<file path="src/rtl/keymap_reader_pkg.sv">
// Shared constants and state codes for the key-remap read path.
package keymap_reader_pkg;

  // Width of the note switch bank, remap RAM address and remap RAM data.
  localparam int NOTE_KEY_BITS = 7;

  // 20 ms of stable input at 100 MHz.
  localparam int DEBOUNCE_20MS = 2000000;

  typedef enum logic [2:0] {
    KEYMAP_IDLE       = 3'd0,
    KEYMAP_SCAN_RD    = 3'd1,
    KEYMAP_SCAN_CHK   = 3'd2,
    KEYMAP_WAIT_PRESS = 3'd3,
    KEYMAP_LOOKUP     = 3'd4,
    KEYMAP_HOLD       = 3'd5
  } keymap_state_e;

endpackage

</file>
<file path="src/rtl/keymap_reader_stable_sampler.sv">
// Run-length debouncer: counts consecutive cycles on which the input is
// nonzero and unchanged. stable_o rises on the cycle the run reaches
// DEBOUNCE_CYC and stays up while the run continues. clr_i restarts the run.
module stable_sampler #(
  parameter int W            = 7,
  parameter int DEBOUNCE_CYC = 4
) (
  input  logic         clk,
  input  logic         rst_n,
  input  logic         clr_i,
  input  logic [W-1:0] data_i,
  output logic         stable_o,
  output logic [W-1:0] value_o
);

  localparam int            CW   = $clog2(DEBOUNCE_CYC + 1);
  localparam logic [CW-1:0] CMAX = CW'(DEBOUNCE_CYC);

  logic [W-1:0]  prev_q;
  logic [CW-1:0] cnt_q, cnt_d;

  // Run length including the current sample; saturates at the threshold.
  always_comb begin
    cnt_d = '0;
    if (data_i != '0) begin
      if (data_i == prev_q) cnt_d = (cnt_q == CMAX) ? CMAX : cnt_q + CW'(1);
      else                  cnt_d = CW'(1);
    end
  end

  assign stable_o = !clr_i && (cnt_d == CMAX);
  assign value_o  = data_i;

  // Remember the previous sample and the run length so far.
  always_ff @(posedge clk) begin
    if (!rst_n) begin
      prev_q <= '0;
      cnt_q  <= '0;
    end else if (clr_i) begin
      prev_q <= '0;
      cnt_q  <= '0;
    end else begin
      prev_q <= data_i;
      cnt_q  <= cnt_d;
    end
  end

endmodule

</file>
<file path="src/rtl/keymap_reader.sv">
// Debounces the note switches, translates the pressed key through the remap
// RAM and checks that the RAM holds a one-hot permutation. A table that fails
// the check makes translation fall back to identity.
module keymap_reader
  import keymap_reader_pkg::*;
#(
  parameter int KEY_W        = NOTE_KEY_BITS,
  parameter int DEBOUNCE_CYC = DEBOUNCE_20MS
) (
  input  logic             clk,
  input  logic             rst_n,
  input  logic             en,
  input  logic [KEY_W-1:0] note_key,
  input  logic             scan_req,
  output logic [KEY_W-1:0] ram_addr,
  output logic             ram_re,
  input  logic [KEY_W-1:0] ram_rdata,
  output logic [KEY_W-1:0] note_out,
  output logic             note_valid,
  output logic [KEY_W-1:0] note_held,
  output logic             bad_key,
  output logic             table_ok,
  output logic             scan_busy
);

  localparam int             IW       = (KEY_W > 1) ? $clog2(KEY_W) : 1;
  localparam logic [IW-1:0]  LAST_IDX = IW'(KEY_W - 1);

  function automatic logic is_onehot(input logic [KEY_W-1:0] x);
    return (x != '0) && ((x & (x - KEY_W'(1))) == '0);
  endfunction

  keymap_state_e    state_q, state_d;
  logic [IW-1:0]    idx_q;
  logic [KEY_W-1:0] seen_q;
  logic             fail_q;
  logic [KEY_W-1:0] key_q;
  logic             lk_rd_q;
  logic [KEY_W-1:0] note_out_q;
  logic             note_valid_q;
  logic             bad_key_q;
  logic             table_ok_q;
  logic             pending_q, pending_d;

  logic             press_stable;
  logic [KEY_W-1:0] press_val;
  logic             rel_miss, rel_stable, rel_val, rel_acc;

  logic             scanning, scan_start;
  logic             entry_bad, fail_nx;
  logic [KEY_W-1:0] seen_nx;
  logic             lk_done;
  logic [KEY_W-1:0] lk_res;

  // Press debounce only runs while waiting for a press, so every press
  // debounce starts from zero.
  stable_sampler #(.W(KEY_W), .DEBOUNCE_CYC(DEBOUNCE_CYC)) u_press (
    .clk      (clk),
    .rst_n    (rst_n),
    .clr_i    (state_q != KEYMAP_WAIT_PRESS),
    .data_i   (note_key),
    .stable_o (press_stable),
    .value_o  (press_val)
  );

  // Release debounce counts cycles on which the switches differ from the
  // latched key; a cycle matching the latched key breaks the run.
  assign rel_miss = (note_key != key_q);

  stable_sampler #(.W(1), .DEBOUNCE_CYC(DEBOUNCE_CYC)) u_release (
    .clk      (clk),
    .rst_n    (rst_n),
    .clr_i    (state_q != KEYMAP_HOLD),
    .data_i   (rel_miss),
    .stable_o (rel_stable),
    .value_o  (rel_val)
  );

  assign rel_acc  = rel_stable & rel_val;
  assign scanning = (state_q == KEYMAP_SCAN_RD) || (state_q == KEYMAP_SCAN_CHK);

  // Table entry check and lookup result selection.
  assign entry_bad = !is_onehot(ram_rdata) || ((ram_rdata & seen_q) != '0);
  assign seen_nx   = seen_q | ram_rdata;
  assign fail_nx   = fail_q | entry_bad;
  assign lk_done   = (state_q == KEYMAP_LOOKUP) && (!table_ok_q || lk_rd_q);
  assign lk_res    = table_ok_q ? ram_rdata : key_q;

  // State register.
  always_ff @(posedge clk) begin
    if (!rst_n) state_q <= KEYMAP_IDLE;
    else        state_q <= state_d;
  end

  // Next-state logic; dropping en always returns to IDLE.
  always_comb begin
    state_d = state_q;
    if (!en) begin
      state_d = KEYMAP_IDLE;
    end else begin
      case (state_q)
        KEYMAP_IDLE:     state_d = pending_q ? KEYMAP_SCAN_RD : KEYMAP_WAIT_PRESS;
        KEYMAP_SCAN_RD:  state_d = KEYMAP_SCAN_CHK;
        KEYMAP_SCAN_CHK: state_d = (idx_q == LAST_IDX) ? KEYMAP_WAIT_PRESS : KEYMAP_SCAN_RD;
        KEYMAP_WAIT_PRESS: begin
          if (pending_q && (note_key == '0)) state_d = KEYMAP_SCAN_RD;
          else if (press_stable)             state_d = is_onehot(press_val) ? KEYMAP_LOOKUP : KEYMAP_HOLD;
        end
        KEYMAP_LOOKUP:   if (lk_done) state_d = KEYMAP_HOLD;
        KEYMAP_HOLD:     if (rel_acc) state_d = KEYMAP_WAIT_PRESS;
        default:         state_d = KEYMAP_IDLE;
      endcase
    end
  end

  assign scan_start = (state_d == KEYMAP_SCAN_RD) &&
                      ((state_q == KEYMAP_IDLE) || (state_q == KEYMAP_WAIT_PRESS));

  // A request landing in the same cycle a scan starts is kept, so it earns
  // its own follow-up scan.
  always_comb begin
    pending_d = pending_q;
    if (scan_start)        pending_d = 1'b0;
    if (!en && scanning)   pending_d = 1'b1;
    if (scan_req)          pending_d = 1'b1;
  end

  // Datapath: scan accumulation, key latch, lookup result and pulses.
  always_ff @(posedge clk) begin
    if (!rst_n) begin
      idx_q        <= '0;
      seen_q       <= '0;
      fail_q       <= 1'b0;
      key_q        <= '0;
      lk_rd_q      <= 1'b0;
      note_out_q   <= '0;
      note_valid_q <= 1'b0;
      bad_key_q    <= 1'b0;
      table_ok_q   <= 1'b0;
      pending_q    <= 1'b0;
    end else begin
      note_valid_q <= 1'b0;
      bad_key_q    <= 1'b0;
      pending_q    <= pending_d;
      if (!en) begin
        lk_rd_q <= 1'b0;
        if (scanning) table_ok_q <= 1'b0;
      end else begin
        if (scan_start) begin
          idx_q  <= '0;
          seen_q <= '0;
          fail_q <= 1'b0;
        end
        case (state_q)
          KEYMAP_WAIT_PRESS: begin
            if (press_stable) begin
              key_q <= press_val;
              if (!is_onehot(press_val)) begin
                bad_key_q  <= 1'b1;
                note_out_q <= '0;
              end
            end
          end
          KEYMAP_SCAN_CHK: begin
            seen_q <= seen_nx;
            fail_q <= fail_nx;
            if (idx_q == LAST_IDX) table_ok_q <= !fail_nx && (seen_nx == '1);
            else                   idx_q      <= idx_q + IW'(1);
          end
          KEYMAP_LOOKUP: begin
            if (lk_done) begin
              lk_rd_q <= 1'b0;
              if (is_onehot(lk_res)) begin
                note_out_q   <= lk_res;
                note_valid_q <= 1'b1;
              end else begin
                bad_key_q  <= 1'b1;
                note_out_q <= '0;
              end
            end else begin
              lk_rd_q <= 1'b1;
            end
          end
          default: ;
        endcase
      end
    end
  end

  // Outputs decoded from state; RAM is only addressed in SCAN_RD and the
  // first LOOKUP cycle of a table-backed lookup.
  always_comb begin
    ram_addr = '0;
    ram_re   = 1'b0;
    case (state_q)
      KEYMAP_SCAN_RD: begin
        ram_addr = KEY_W'(1) << idx_q;
        ram_re   = 1'b1;
      end
      KEYMAP_LOOKUP: begin
        if (table_ok_q && !lk_rd_q) begin
          ram_addr = key_q;
          ram_re   = 1'b1;
        end
      end
      default: ;
    endcase
  end

  assign scan_busy  = scanning;
  assign note_held  = (state_q == KEYMAP_HOLD) ? note_out_q : '0;
  assign note_out   = note_out_q;
  assign note_valid = note_valid_q;
  assign bad_key    = bad_key_q;
  assign table_ok   = table_ok_q;

endmodule

</file>
<file path="config.mk">
export PLATFORM = ihp-sg13g2
export DESIGN_NAME = keymap_reader
export DESIGN_NICKNAME = d
export VERILOG_FILES = /design/src/rtl/keymap_reader_pkg.sv /design/src/rtl/keymap_reader_stable_sampler.sv /design/src/rtl/keymap_reader.sv
export SDC_FILE = /design/constraint.sdc
export NUM_CORES = 1
export LEC_CHECK = 0
export BUFFER_PORTS_ARGS = -buffer_cell sg13g2_buf_2
export CORE_AREA = 18 18 159 148
export DETAILED_ROUTE_END_ITERATION = 10
export DIE_AREA = 0 0 177 166
export GPL_TIMING_DRIVEN = 0
export HOLD_SLACK_MARGIN = 0.1
export PLACE_DENSITY = 0.73
export SYNTH_ARGS = -nofsm -noshare
export SYNTH_HDL_FRONTEND = slang
export SYNTH_SLANG_ARGS = --single-unit
</file>
<file path="constraint.sdc">
create_clock -name clk -period 3.1 [get_ports clk]
set_clock_uncertainty 0.1 [all_clocks]
set_input_delay 0.465 -clock clk [delete_from_list [all_inputs] [get_ports clk]]
set_output_delay 0.465 -clock clk [all_outputs]
set_load 0.03 [all_outputs]
</file>
# == Yosys cells after proc, flatten, opt, wreduce, memory -nomap -nowiden ==
# Cells that the tools add are included.
# classes
eq_ne,22
bitwise,8
n_addsub,6
mux,46
reduce_logical,43
n_shift,1
# op_table
operator,count
two-way mux 21 bit,6
equality test 21 bit (second input constant),4
two-way mux 7 bit,9
adder 21 x 1 -> 21 bit (second input constant),2
bitwise AND 7 bit,4
logical NOT 7 bit,4
one-hot mux 7 bit (2 select lines),2
nonzero test 7 bit,4
two-way mux 3 bit,8
subtractor 7 x 1 -> 7 bit (second input constant),3
one-hot mux 3 bit (6 select lines),1
two-way mux 1 bit,16
logical AND 1 bit,11
equality test 3 bit (second input constant),3
equality test 7 bit,1
equality test 7 bit (second input constant),1
logical NOT 1 bit,7
!= test 7 bit,1
OR 7 bit,1
left shift 1 x 3 -> 7 bit (first input constant),1
equality test 3 x 1 -> 1 bit (second input constant),2
equality test 3 x 2 -> 1 bit (second input constant),2
!= test 2 bit (second input constant),3
AND reduction 3 bit,2
other kinds (18),28
# totals
register_bits,83
inputBits,18

# == Logic depth before layout (Yosys ltp) ==
# Gate-level depths: netlist of the first run.
# depth
depth_word,15
ltp_mapped,11

# == Cells and area by module ==
# Synthesis of the first run repeated with hierarchy kept, for this count alone.
# unflattened
cells_unflattened,566
area_unflattened_um2,8908.1
# by_module_without_submodules
module,instances,cells_per_inst,area_each_um2
keymap_reader,1,291,4121.7
stable_sampler (u_press),1,152,2672.6
stable_sampler (u_release),1,123,2113.8

# == Worst setup path after synthesis of the first run ==
# No wires, ideal clock.
# synth_path
path_type,input -> register
startpoint,in note_key[2]
endpoint,"reg note_out_q[0], in the netlist note_out[0]"
setup_time_ps,118
path_slack_ps,1331
cell_stages,9
n_path_buf,2
t_required_ps,2882
arrival_ps,1551
path_cell_list,buf_4 -> or4_1 -> nor2_1 -> nor3_1 -> a221oi_1 -> and4_1 -> a22oi_1 -> buf_4 -> mux2_1
# synth_between
elab_chain_cells,7
word_cells_on_any_way,13
classes_between,add/sub: 1; eq/ne: 4; mux: 2; bitwise: 1; reduce/logical: 5
# synth_rtl
item,line_no,text
"start, declared",keymap_reader.sv:13,"input logic [KEY_W-1:0] note_key,"
"parallel branches: the longest is 6 deep, another holds subtractor 7 x 1 -> 7 bit",--,
AND reduction 5 bit (no line) *,--,
"end signal, assigned",keymap_reader.sv:174,note_out_q <= lk_res;
"end, declared",keymap_reader.sv:39,logic [KEY_W-1:0] note_out_q;
# Mark *: on every way between the ends.
# A chain may end at the register's enable or synchronous reset.

# == Final worst setup path of the first run ==
# layout_path
startpoint,reg u_release.cnt_q[5]
endpoint,reg state_q[2]
# layout_between
elab_chain_cells,10
word_cells_on_any_way,11
classes_between,add/sub: 1; eq/ne: 2; mux: 6; bitwise: 1; reduce/logical: 1
# layout_rtl
item,line_no,text
"start, declared",keymap_reader_stable_sampler.sv:20,"logic [CW-1:0] cnt_q, cnt_d;"
"start signal, assigned",keymap_reader_stable_sampler.sv:44,cnt_q <= cnt_d;
adder 21 x 1 -> 21 bit or equality test 21 bit (tied branches),keymap_reader_stable_sampler.sv:26,if (data_i == prev_q) cnt_d = (cnt_q == CMAX) ? CMAX : cnt_q + CW'(1);
two-way mux 21 bit * (2 in series),keymap_reader_stable_sampler.sv:26,
two-way mux 21 bit *,keymap_reader_stable_sampler.sv:25,if (data_i != '0) begin
equality test 21 bit *,keymap_reader_stable_sampler.sv:31,assign stable_o = !clr_i && (cnt_d == CMAX);
logical AND 1 bit *,keymap_reader_stable_sampler.sv:31,
bitwise AND 1 bit *,keymap_reader.sv:79,assign rel_acc = rel_stable & rel_val;
two-way mux 3 bit *,keymap_reader.sv:110,KEYMAP_HOLD: if (rel_acc) state_d = KEYMAP_WAIT_PRESS;
one-hot mux 3 bit (6 select lines) *,keymap_reader.sv:101,case (state_q)
two-way mux 3 bit *,keymap_reader.sv:98,if (!en) begin
"end signal, assigned",keymap_reader.sv:92,else state_q <= state_d;
"end, declared",keymap_reader.sv:33,"keymap_state_e state_q, state_d;"
# Mark *: on every way between the ends. The rest lies on a longest branch, timed or not.

==> results_dict.tcl, run 1 <==
set metrics [dict create \
    p_per_area_nw_per_um2 243.8 \
    cts-resized-gates 0 \
    p_leak_nw 493.3 \
    dp_hpwl_um 12570 \
    yosysWarningCount 1 \
    run_status "finished with violations" \
    maxClockFrequency_mhz 450.9 \
    most_common_library_cells_after_synthesis "sg13g2_dfrbpq_1 (83), sg13g2_nor2_1 (81), sg13g2_nand2_1 (40)" \
    die_area_um2 29380 \
    post_synth_mux_area_share_pct 2.951 \
    min_path_type "reg -> reg" \
    pre_cts_slack_ns 0.8691 \
    synth_xor_xnor_area_share_pct 8.972 \
    synthesis.area_um2 9223 \
    fanout_violations 1 \
    floorplan.rows 34 \
    core_area_um2 18080 \
    tapcell_cnt 0 \
    setup.worst_path.start_class "register" \
    final-setup-viol-count 0 \
    htreeDepth 4 \
    ctsRootBufferMaster "sg13g2_buf_8" \
    global_route_wire_length_before_repair_um 26260 \
    rsz0062_at_grt "false" \
    max_cap_violations 0 \
    clk_path_buf_depth 2 \
    totalWireLength_um 16050 \
    port_buffers 32 \
    transition_time_at_the_pin_with_the_least_slew_margin_ns 0.5053 \
    hold_viol 0 \
    grt_antenna_before_repair 0 \
    via_per_inst 5.627 \
    diodes 0 \
    cts_tree "done" \
    ys_types 33 \
    floorplan.io_pins 44 \
    final.setup.worst_slack_ns 0.8822 \
    final_net_count 763 \
    cts_hold_repair.buffers 0 \
    yosys-top-cells-area "sg13g2_dfrbpq_1 (44%), sg13g2_nor2_1 (6.4%), sg13g2_xnor2_1 (4.6%)" \
    crit_chain "buf_2 > buf_1 > nand4_1 > nor4_2 > and4_1 > buf_2 > xnor2_1 > nor4_1 > and4_2 > nor3_1" \
    grt_pass1_vias 4183 \
    synth_simple_gate_area_share_pct 28.55 \
    synth_sequential_area_ratio_pct 44.09 \
    commonest_register_cell_after_synthesis "sg13g2_dfrbpq_1" \
    timing.critical_path.arrival_ns 2.29 \
    worst-endpoint-required_ns 3.17 \
    final_min_period_over_clock_period_pct 71.54 \
    irDropWorstVdd_mv 5.866 \
    maxSlewViolCount 0 \
    clkSlewWorstSetupHoldPaths_ns 0.03 \
    final_layout_size_suffix_gt1_share_pct 11.11 \
    finalPower_mw 2.699 \
    drt_iter0_markers 226 \
    slowest_delay_ns 0.34 \
    grt_util_all_layers_pct 7.602 \
    cts_post_setup_buffers_inserted 0 \
    gp_congestion 0.5118 \
    synth_compound_area_share_pct 7.234 \
    clock_sinks 83 \
    syn_area_per_cell_um2 15.58 \
    crit_slowest_cell "sg13g2_nor4_2" \
    vias 4254 \
    gr-total-overflow 0 \
    path_class "reg -> reg" \
    clock_latency_ns 0.30 \
    largest_family_of_logic_cells_by_synthesized_area "simple AND/OR/NAND/NOR gates" \
    drc_errors 0 \
    ant_nets 0 \
    yosys.cell_count.top_type "sg13g2_dfrbpq_1" \
    finalWorstPathRequiredPeriod_ns 2.218 \
    maxSlewHeadroom_pct 79.85 \
    synth_top_area_cell "sg13g2_dfrbpq_1" \
    grt_start_max_net_pins 17 \
    syn2layout_area_growth_pct 20.07 \
    setup.worst_path.end_class "register" \
    post-synth-top-area-fraction_pct 44.09 \
    critPathMaxFanout 8 \
    die-height_um 166 \
    die-width_um 177 \
    finalSetupTns_ns 0 \
    cp_common_cell "sg13g2_buf_2" \
    synth-seq-cells 83 \
    initial_utilization_pct 51.02 \
    finish.utilization_pct 61.26 \
    synth_cells 592 \
    failed_checks "fanout limit" \
    cts_buffers 17 \
    routedWlPerCell_um 21.24 \
    drt-pass1-iter-count 5 \
]
[cell usage in the layout (no fill, tap or decap), types with 17 or more instances in the layout]
master,instances
sg13g2_nor2b_1,17
sg13g2_xor2_1,28
sg13g2_xnor2_1,29
sg13g2_buf_2,39
sg13g2_nand2_1,40
sg13g2_inv_1,40
sg13g2_buf_1,46
sg13g2_nand3_1,26
sg13g2_o21ai_1,23
sg13g2_nand4_1,24
sg13g2_dfrbpq_1,83
sg13g2_nor2_1,81
sg13g2_and2_1,27
sg13g2_tiehi,83
sg13g2_nor3_1,22
[where the power goes]
| part | switching (mW) | internal [mW] |
|---|---|---|
| combinational | 0.0616 | 0.0327 |
| clock | 0.359 | 0.784 |
| sequential | 0.00248 | 1.46 |
[state kept, by name, indices dropped and copies added (netlist names)]
name and count:
u_press.cnt_q 21, u_release.cnt_q 21, key_q 7, note_out 7, seen_q 7, u_press.prev_q 7, idx_q 3, state_q 3
bad_key 1, fail_q 1, lk_rd_q 1, note_valid 1, pending_q 1, table_ok 1, u_release.prev_q 1
[per-layer routing]
metal	GRT usage [%]	vias up	wire (um)
Metal1	-	2301	-
Metal2	19.43	1882	8814
Metal3	11.76	71	6934
Metal4	0	0	304
Metal5	0	-	0
[worst paths after layout]
path / startpoint / end / slack (ns) / cells past startpoint
setup reg to reg: u_release.cnt_q[5]$_SDFF_PP0_ / state_q[2]$_SDFF_PN0_ / 0.88 / 10
hold reg to reg: lk_rd_q$_SDFFE_PN0P_ / lk_rd_q$_SDFFE_PN0P_ / 0.21 / 2
setup / recovery: u_release.cnt_q[5]$_SDFF_PP0_ / state_q[2]$_SDFF_PN0_ / 0.88 / 10
hold / removal: lk_rd_q$_SDFFE_PN0P_ / lk_rd_q$_SDFFE_PN0P_ / 0.21 / 2
[area by class of cell]
type | instances | area [um2]
clock inverters | 13 | 70.76
tie cells | 83 | 602.4
repair buffers | 52 | 435.5
multi-input cells | 427 | 4400
inverters | 27 | 147.0
flip-flops and latches | 83 | 4066
clock buffers | 17 | 749.3
plain buffers | 54 | 602.4
fillers | 967 | 7002
[per-stage QoR]
stage / hold slack, ns / area (um2) / std cells
after floorplan: 0.1843 / 9818 / 674
after global placement: 0.2005 / 10110 / 706
after detailed placement: 0.2001 / 10250 / 726
after CTS: 0.1899 / 11070 / 756
after global routing: 0.1942 / 11070 / 756
final: 0.2084 / 11070 / 756
[worst max-delay path, delay by kind of cell, from the launching register on]
| family | cells | cell delay [ns] |
|---|---|---|
| flip-flops | 1 | 0.17 |
| AND/OR/NAND/NOR | 6 | 1.39 |
| XOR/XNOR | 1 | 0.10 |
| buffers and inverters | 3 | 0.33 |
[logic make-up after synthesis]
| kind of cell | count (synthesis) |
|---|---|
| simple gates | 290 |
| flops | 83 |
| buf+inv | 81 |
| compound gates | 65 |
| xor+xnor | 57 |
| mux | 15 |
| other cells | 1 |
Note: power is estimated with default switching activity, not from simulation.
==> run 2, diff against run 1 <==
ABC_AREA = 1   (was not set)
CORE_AREA = 18 18 156 145   (was 18 18 159 148)
DIE_AREA = 0 0 174 163   (was 0 0 177 166)
PLACE_DENSITY = 0.74   (was 0.73)
clock period = 2.2 ns   (was 3.1 ns; I/O delays follow)
==> run 2 against run 1 <==
The flow finishes with violations (fanout limit, setup timing). Worst hold slack worse by 0.085 ns. Flip-flop and latch count stayed put. Highest routed layer is now Metal5. Fmax decreased by 18%. Critical endpoint is now u_press.cnt_q[10]$_SDFF_PP0_. Die area fell by 3.5%. Area after synthesis down 3.7%. Largest cell class unchanged. Synthesized cell count up 10%.
==> results_dict.tcl, run 2 <==
set metrics [dict create \
    final_layout_size_suffix_gt1_share_pct 17.22 \
    global_route_wire_length_before_repair_um 30010 \
    clk_path_buf_depth 2 \
    synth_top_area_cell "sg13g2_dfrbpq_1" \
    p_leak_nw 396.5 \
    finalNonFillerCells 941 \
    final-setup-viol-count 33 \
    grt_pass1_vias 4951 \
    clkSlewWorstSetupHoldPaths_ns 0.04 \
    maxSlewViolCount 0 \
    critPathMaxFanout 3 \
    worst-endpoint-required_ns 2.31 \
    rsz0062_at_grt "true" \
    gr-total-overflow 0 \
    totalWireLength_um 19450 \
    reg2reg_from "u_press.cnt_q[2]$_SDFF_PP0_" \
    routedWlPerCell_um 20.66 \
    timing.hold.ws_ns 0.1237 \
    r2r.worst_path.cells 28 \
    floorplan.io_pins 44 \
    grt_antenna_before_repair 0 \
    diodes 0 \
    drt-pass1-iter-count 5 \
    hold_viol 0 \
    finalWorstPathRequiredPeriod_ns 2.690 \
    synth_cells 651 \
    yosys.cell_count.top_type "sg13g2_nand2_1" \
    maxSlewHeadroom_pct 79.63 \
    cp_common_cell "sg13g2_buf_1" \
    core_area_um2 17180 \
    gp_congestion 0.5310 \
    most_common_library_cells_after_synthesis "sg13g2_nand2_1 (109), sg13g2_nor2_1 (87), sg13g2_inv_1 (86)" \
    port_buffers 43 \
    pre_cts_slack_ns -0.8204 \
    final_net_count 946 \
    hold-path-endpoint "u_press.prev_q[6]$_SDFF_PP0_" \
    irDropWorstVdd_mv 3.618 \
    failed_checks "fanout limit, setup timing" \
    hp-start "note_key[6]" \
    die_area_um2 28360 \
    finish.utilization_pct 68.54 \
    syn2layout_area_growth_pct 32.58 \
    synthesis.area_um2 8883 \
    final.setup.worst_slack_ns -0.4900 \
    maxClockFrequency_mhz 371.7 \
    synth-seq-cells 83 \
    crit_buf_inv 22 \
    die-height_um 163 \
    most_frequent_cells_in_the_layout "sg13g2_buf_1 (117), sg13g2_inv_1 (93), sg13g2_nand2_1 (92)" \
    yosys-top-cells-area "sg13g2_dfrbpq_1 (46%), sg13g2_nand2_1 (8.9%), sg13g2_nor2_1 (7.1%)" \
    layout.cells.most_common "sg13g2_buf_1" \
    run_status "finished with violations" \
    die-width_um 174 \
    final_min_period_over_clock_period_pct 122.3 \
    holdPathStages 3 \
    vias 5183 \
    cpLargestDelayFamily "buffers and inverters" \
    dp_hpwl_um 13030 \
    ctsRootBufferMaster "sg13g2_buf_4" \
    path_class "reg -> reg" \
    drc_errors 0 \
    htreeDepth 4 \
    cts_tree "done" \
    reg.largest.list "u_press.cnt_q (21), u_release.cnt_q (21)" \
    setup.worst_path.end_class "register" \
    syn_area_per_cell_um2 13.65 \
    placed_cells 789 \
    worst_case_register_to_register_setup_slack_ns -0.49 \
    setup.worst_path.start_class "register" \
    timing.critical_path.arrival_ns 2.80 \
    initial_utilization_pct 51.69 \
    slowest_delay_ns 0.19 \
    p_per_area_nw_per_um2 272.5 \
    grt_start_max_net_pins 17 \
    floorplan.rows 33 \
    fanout_violations 1 \
    min_path_type "in -> reg" \
    tapcell_cnt 0 \
    drt_iter0_markers 342 \
    transition_time_at_the_pin_with_the_least_slew_margin_ns 0.5108 \
    ys_types 31 \
    post-synth-top-area-fraction_pct 45.77 \
    max_cap_violations 0 \
    grt_util_all_layers_pct 9.026 \
    crit_slowest_cell "sg13g2_dfrbpq_2" \
    via_per_inst 5.508 \
    ant_nets 0 \
    synth_sequential_area_ratio_pct 45.77 \
    clock_latency_ns 0.34 \
    yosysWarningCount 1 \
    r2r-end "u_press.cnt_q[10]$_SDFF_PP0_" \
    finalSetupTns_ns -9.321 \
    commonest_register_cell_after_synthesis "sg13g2_dfrbpq_1" \
    clock_sinks 83 \
    cts_buffers 17 \
]
-- run 2: cells by family (layout without fill, tap and decap cells) --
| kind of cell | Yosys count | in the layout | synth area share, % |
|---|---|---|---|
| AOI/OAI and AO/OA | 84 | 84 | 8.864 |
| and+or+nand+nor | 359 | 359 | 34.33 |
| buffers and inverters | 98 | 306 | 6.699 |
| DFF | 83 | 83 | 45.77 |
| other | 1 | 83 | 0.08170 |
| xor gates and xnor gates | 26 | 26 | 4.248 |
-- run 2: worst register-to-register path, delay by kind of cell, from the launching register on --
family	cells	stage delay [ns]
buffers and inverters	22	1.67
AND/OR/NAND/NOR	5	0.52
flip-flops	1	0.19
AO/OA/AOI/OAI	1	0.08
-- run 2: worst max path at each step --
stage,startpoint,end,depth (start not counted)
final,u_press.cnt_q[2]$_SDFF_PP0_,u_press.cnt_q[10]$_SDFF_PP0_,28
after global routing,u_press.cnt_q[2]$_SDFF_PP0_,u_press.cnt_q[10]$_SDFF_PP0_,28
after CTS,u_press.cnt_q[1]$_SDFF_PP0_,seen_q[6]$_SDFFE_PN0P_,21
after detailed placement,note_key[4],seen_q[6]$_SDFFE_PN0P_,26
after global placement,note_key[0],seen_q[6]$_SDFFE_PN0P_,25
after floorplan,u_press.cnt_q[0]$_SDFF_PP0_,fail_q$_SDFFE_PN0P_,20
-- run 2: metrics by stage --
stage          power, mW  area, um2
5_1_grt            3.311      11780
4_1_cts            3.215      11390
6_report           3.210      11780
3_3_place_gp       2.202       9881
3_5_place_dp       2.208       9976
2_1_floorplan      2.165       9491
-- run 2: routing by layer --
metal / wire (um) / global-route usage [%] / up-vias
Metal1: - / - / 2659
Metal2: 10860 / 25.53 / 2286
Metal3: 7273 / 12.25 / 236
Metal4: 1286 / 0.1468 / 2
Metal5: 23 / 0 / -
-- run 2: area by class of cell --
| cell class | instances | area, um2 |
|---|---|---|
| multi-input cells | 469 | 4436 |
| clock inverters | 13 | 70.76 |
| plain buffers | 12 | 128.8 |
| tie cells | 83 | 602.4 |
| flip-flops and latches | 83 | 4079 |
| clock buffers | 19 | 406.4 |
| repair buffers | 176 | 1575 |
| fillers | 864 | 5407 |
| inverters | 86 | 479.0 |
-- run 2: repair_timing --
action | in CTS | in global routing
setup buffers | 90 | 40
pin swaps | 36 | 39
setup endpoints to repair | 30 | 46
hold buffers | 3 | 2
endpoints found under the hold margin | 2 | 2
resized for setup | 42 | 42
-- run 2: where the power goes --
part           switching (mW)  internal [mW]
logic                  0.0944         0.0622
registers             0.00620           2.06
clock network           0.415          0.576
==> run 3, diff against run 2 <==
SLEW_MARGIN = 40   (was not set)
clock period = 2.5 ns   (was 2.2 ns; I/O delays follow)
==> run 3 against run 2 <==
Core utilization is 2.8 points lower. Die area stayed put. Via count is 4.5% lower. Total power is 13% lower. Non-clock buffer count is 43 lower. Sequential power is 12% lower. Critical path depth is 1 lower. Flip-flop and latch count stayed put. Clock power is 13% lower. The run still ends with fanout limit, setup timing unresolved. First-iteration DRC count is 30% lower.
==> results_dict.tcl, run 3 (synthesized netlist as in run 2, its figures left out) <==
set metrics [dict create \
    finalPower_mw 2.804 \
    final.setup.worst_slack_ns -0.07282 \
    core_area_um2 17180 \
    worst-endpoint-required_ns 2.62 \
    maxSlewHeadroom_pct 77.80 \
    clock_sinks 83 \
    ant_nets 0 \
    cts_hold_repair.buffers 0 \
    num-fill-cells 885 \
    finalSetupTns_ns -0.07282 \
    finish.utilization_pct 65.78 \
    hold_viol 0 \
    fanout_violations 1 \
    reg.largest.list "u_press.cnt_q (21), u_release.cnt_q (21)" \
    r2r.worst_path.cells 27 \
    floorplan.rows 33 \
    floorplan.io_pins 44 \
    routedWlPerCell_um 19.83 \
    final-setup-viol-count 1 \
    metal3_length_um 6995 \
    p_leak_nw 419.7 \
    syn2layout_area_growth_pct 27.25 \
    p_per_area_nw_per_um2 248.0 \
    drt_iter0_markers 239 \
    cts_buffers 17 \
    run_status "finished with violations" \
    clock_latency_ns 0.34 \
    irDropWorstVdd_mv 3.648 \
    die_area_um2 28360 \
    totalWireLength_um 17770 \
    holdPathStages 3 \
    timing.critical_path.arrival_ns 2.69 \
    drc_errors 0 \
    htreeDepth 4 \
    grt_start_max_net_pins 17 \
    cp_common_cell "sg13g2_buf_1" \
    clkSlewWorstSetupHoldPaths_ns 0.04 \
    final_min_period_over_clock_period_pct 102.9 \
    layout.cells.most_common "sg13g2_inv_1" \
    gr-total-overflow 0 \
    crit_slowest_cell "sg13g2_dfrbpq_2" \
    cpLargestDelayFamily "buffers and inverters" \
    dp_hpwl_um 12930 \
    slowest_delay_ns 0.19 \
    transition_time_at_the_pin_with_the_least_slew_margin_ns 0.5566 \
    crit_buf_inv 19 \
    initial_utilization_pct 51.69 \
    placedInstanceArea_um2 9963 \
    grt_pass1_vias 4791 \
    die-width_um 174 \
    rsz0062_at_grt "true" \
    grt_util_all_layers_pct 8.376 \
    max_cap_violations 0 \
    most_frequent_cells_in_the_layout "sg13g2_inv_1 (97), sg13g2_nand2_1 (87), sg13g2_tiehi (83)" \
    tapcell_cnt 0 \
    timing.critical_path.depth 27 \
    metal2_length_um 10010 \
    global_route_wire_length_before_repair_um 28130 \
    final_layout_size_suffix_gt1_share_pct 16.85 \
    setup.worst_path.start_class "register" \
    path_class "reg -> reg" \
    drt-pass1-iter-count 4 \
    port_buffers 43 \
    die-height_um 163 \
    cts_tree "done" \
    ctsRootBufferMaster "sg13g2_buf_4" \
    maxClockFrequency_mhz 388.7 \
    vias 4952 \
    gp_congestion 0.5341 \
    clk_path_buf_depth 2 \
    min_path_type "in -> reg" \
    failed_checks "fanout limit, setup timing" \
    maxSlewViolCount 0 \
    final_net_count 903 \
    fin_area_um2 11300 \
    finalWorstPathRequiredPeriod_ns 2.573 \
    via_per_inst 5.527 \
    critPathMaxFanout 3 \
    diodes 0 \
    grt_antenna_before_repair 0 \
    dr_wl_metal4_um 737 \
    setup.worst_path.end_class "register" \
]
-- run 3: cell count changes in the layout (fill, tap and decap cells not counted), moves of 4 or more --
cell,previous run,this run
sg13g2_inv_1,93,97
sg13g2_nand2_2,22,27
sg13g2_nand2_1,92,87
sg13g2_buf_1,117,82
sg13g2_dlygate4sd3_1,5,0
sg13g2_inv_2,6,2
-- run 3: worst paths after layout --
path	from	slack, ns	endpoint
max	u_press.cnt_q[1]$_SDFF_PP0_	-0.07	u_press.cnt_q[11]$_SDFF_PP0_
min	rst_n	0.15	note_out[1]$_SDFFE_PN0P_
max reg2reg	u_press.cnt_q[1]$_SDFF_PP0_	-0.07	u_press.cnt_q[11]$_SDFF_PP0_
min reg2reg	seen_q[3]$_SDFFE_PN0P_	0.20	seen_q[3]$_SDFFE_PN0P_
-- run 3: repair_timing --
action | 4_1_cts | 5_1_grt
gates resized for setup | 25 | 49
pin swaps | 22 | 33
setup buffers | 38 | 45
setup endpoints to repair | 25 | 28
-- run 3: metal layers --
layer / GRT usage [%] / share of wire, % / vias to the layer above
Metal4: 0.1305 / 4.1 / 2
Metal3: 11.78 / 39 / 163
Metal5: 0 / 0.14 / -
Metal2: 23.15 / 56 / 2219
Metal1: - / - / 2568
-- run 3: layout make-up --
type	instances	area, um2	share of cell area (%)
multi-input cells	469	4425	39.15
flip-flops and latches	83	4075	36.05
repair buffers	135	1185	10.48
tie cells	83	602.4	5.329
inverters	86	471.7	4.173
clock buffers	17	391.9	3.467
plain buffers	10	81.65	0.7223
clock inverters	13	70.76	0.6260
-- run 3: worst register-to-register path, stage delays in order, from the launching register on --
cell and delay, ns:
sg13g2_dfrbpq_2 0.19, sg13g2_nand3_1 0.11, sg13g2_nor3_2 0.11, sg13g2_nand3_1 0.13, sg13g2_nor3_2 0.13, sg13g2_buf_2 0.12, sg13g2_nand3_1 0.11, sg13g2_buf_1 0.11
sg13g2_nand2_1 0.04, sg13g2_nand3_1 0.10, sg13g2_buf_1 0.09, sg13g2_buf_1 0.06, sg13g2_buf_1 0.06, sg13g2_buf_1 0.08, sg13g2_buf_1 0.08, sg13g2_buf_1 0.07
sg13g2_buf_1 0.06, sg13g2_buf_1 0.06, sg13g2_buf_1 0.07, sg13g2_buf_1 0.06, sg13g2_buf_1 0.07, sg13g2_buf_1 0.07, sg13g2_buf_1 0.06, sg13g2_buf_1 0.06
sg13g2_buf_1 0.07, sg13g2_buf_1 0.08, sg13g2_buf_1 0.07, sg13g2_nor2_1 0.04
-- run 3: power by group --
group | total [mW] | switching [mW] | internal, mW
Combinational | 0.124 | 0.0796 | 0.0445
Sequential | 1.81 | 0.00526 | 1.81
Clock | 0.866 | 0.367 | 0.499
Total | 2.80 | 0.452 | 2.35
-- run 3: metrics by stage --
step	hold slack (ns)	setup slack (ns)	instances
3_3_place_gp	0.1909	-0.2965	776
3_5_place_dp	0.1984	-0.5561	789
5_1_grt	0.1302	-0.2355	896
4_1_cts	0.1344	0.01382	855
2_1_floorplan	0.1748	0.1849	733
6_report	0.1505	-0.07282	896
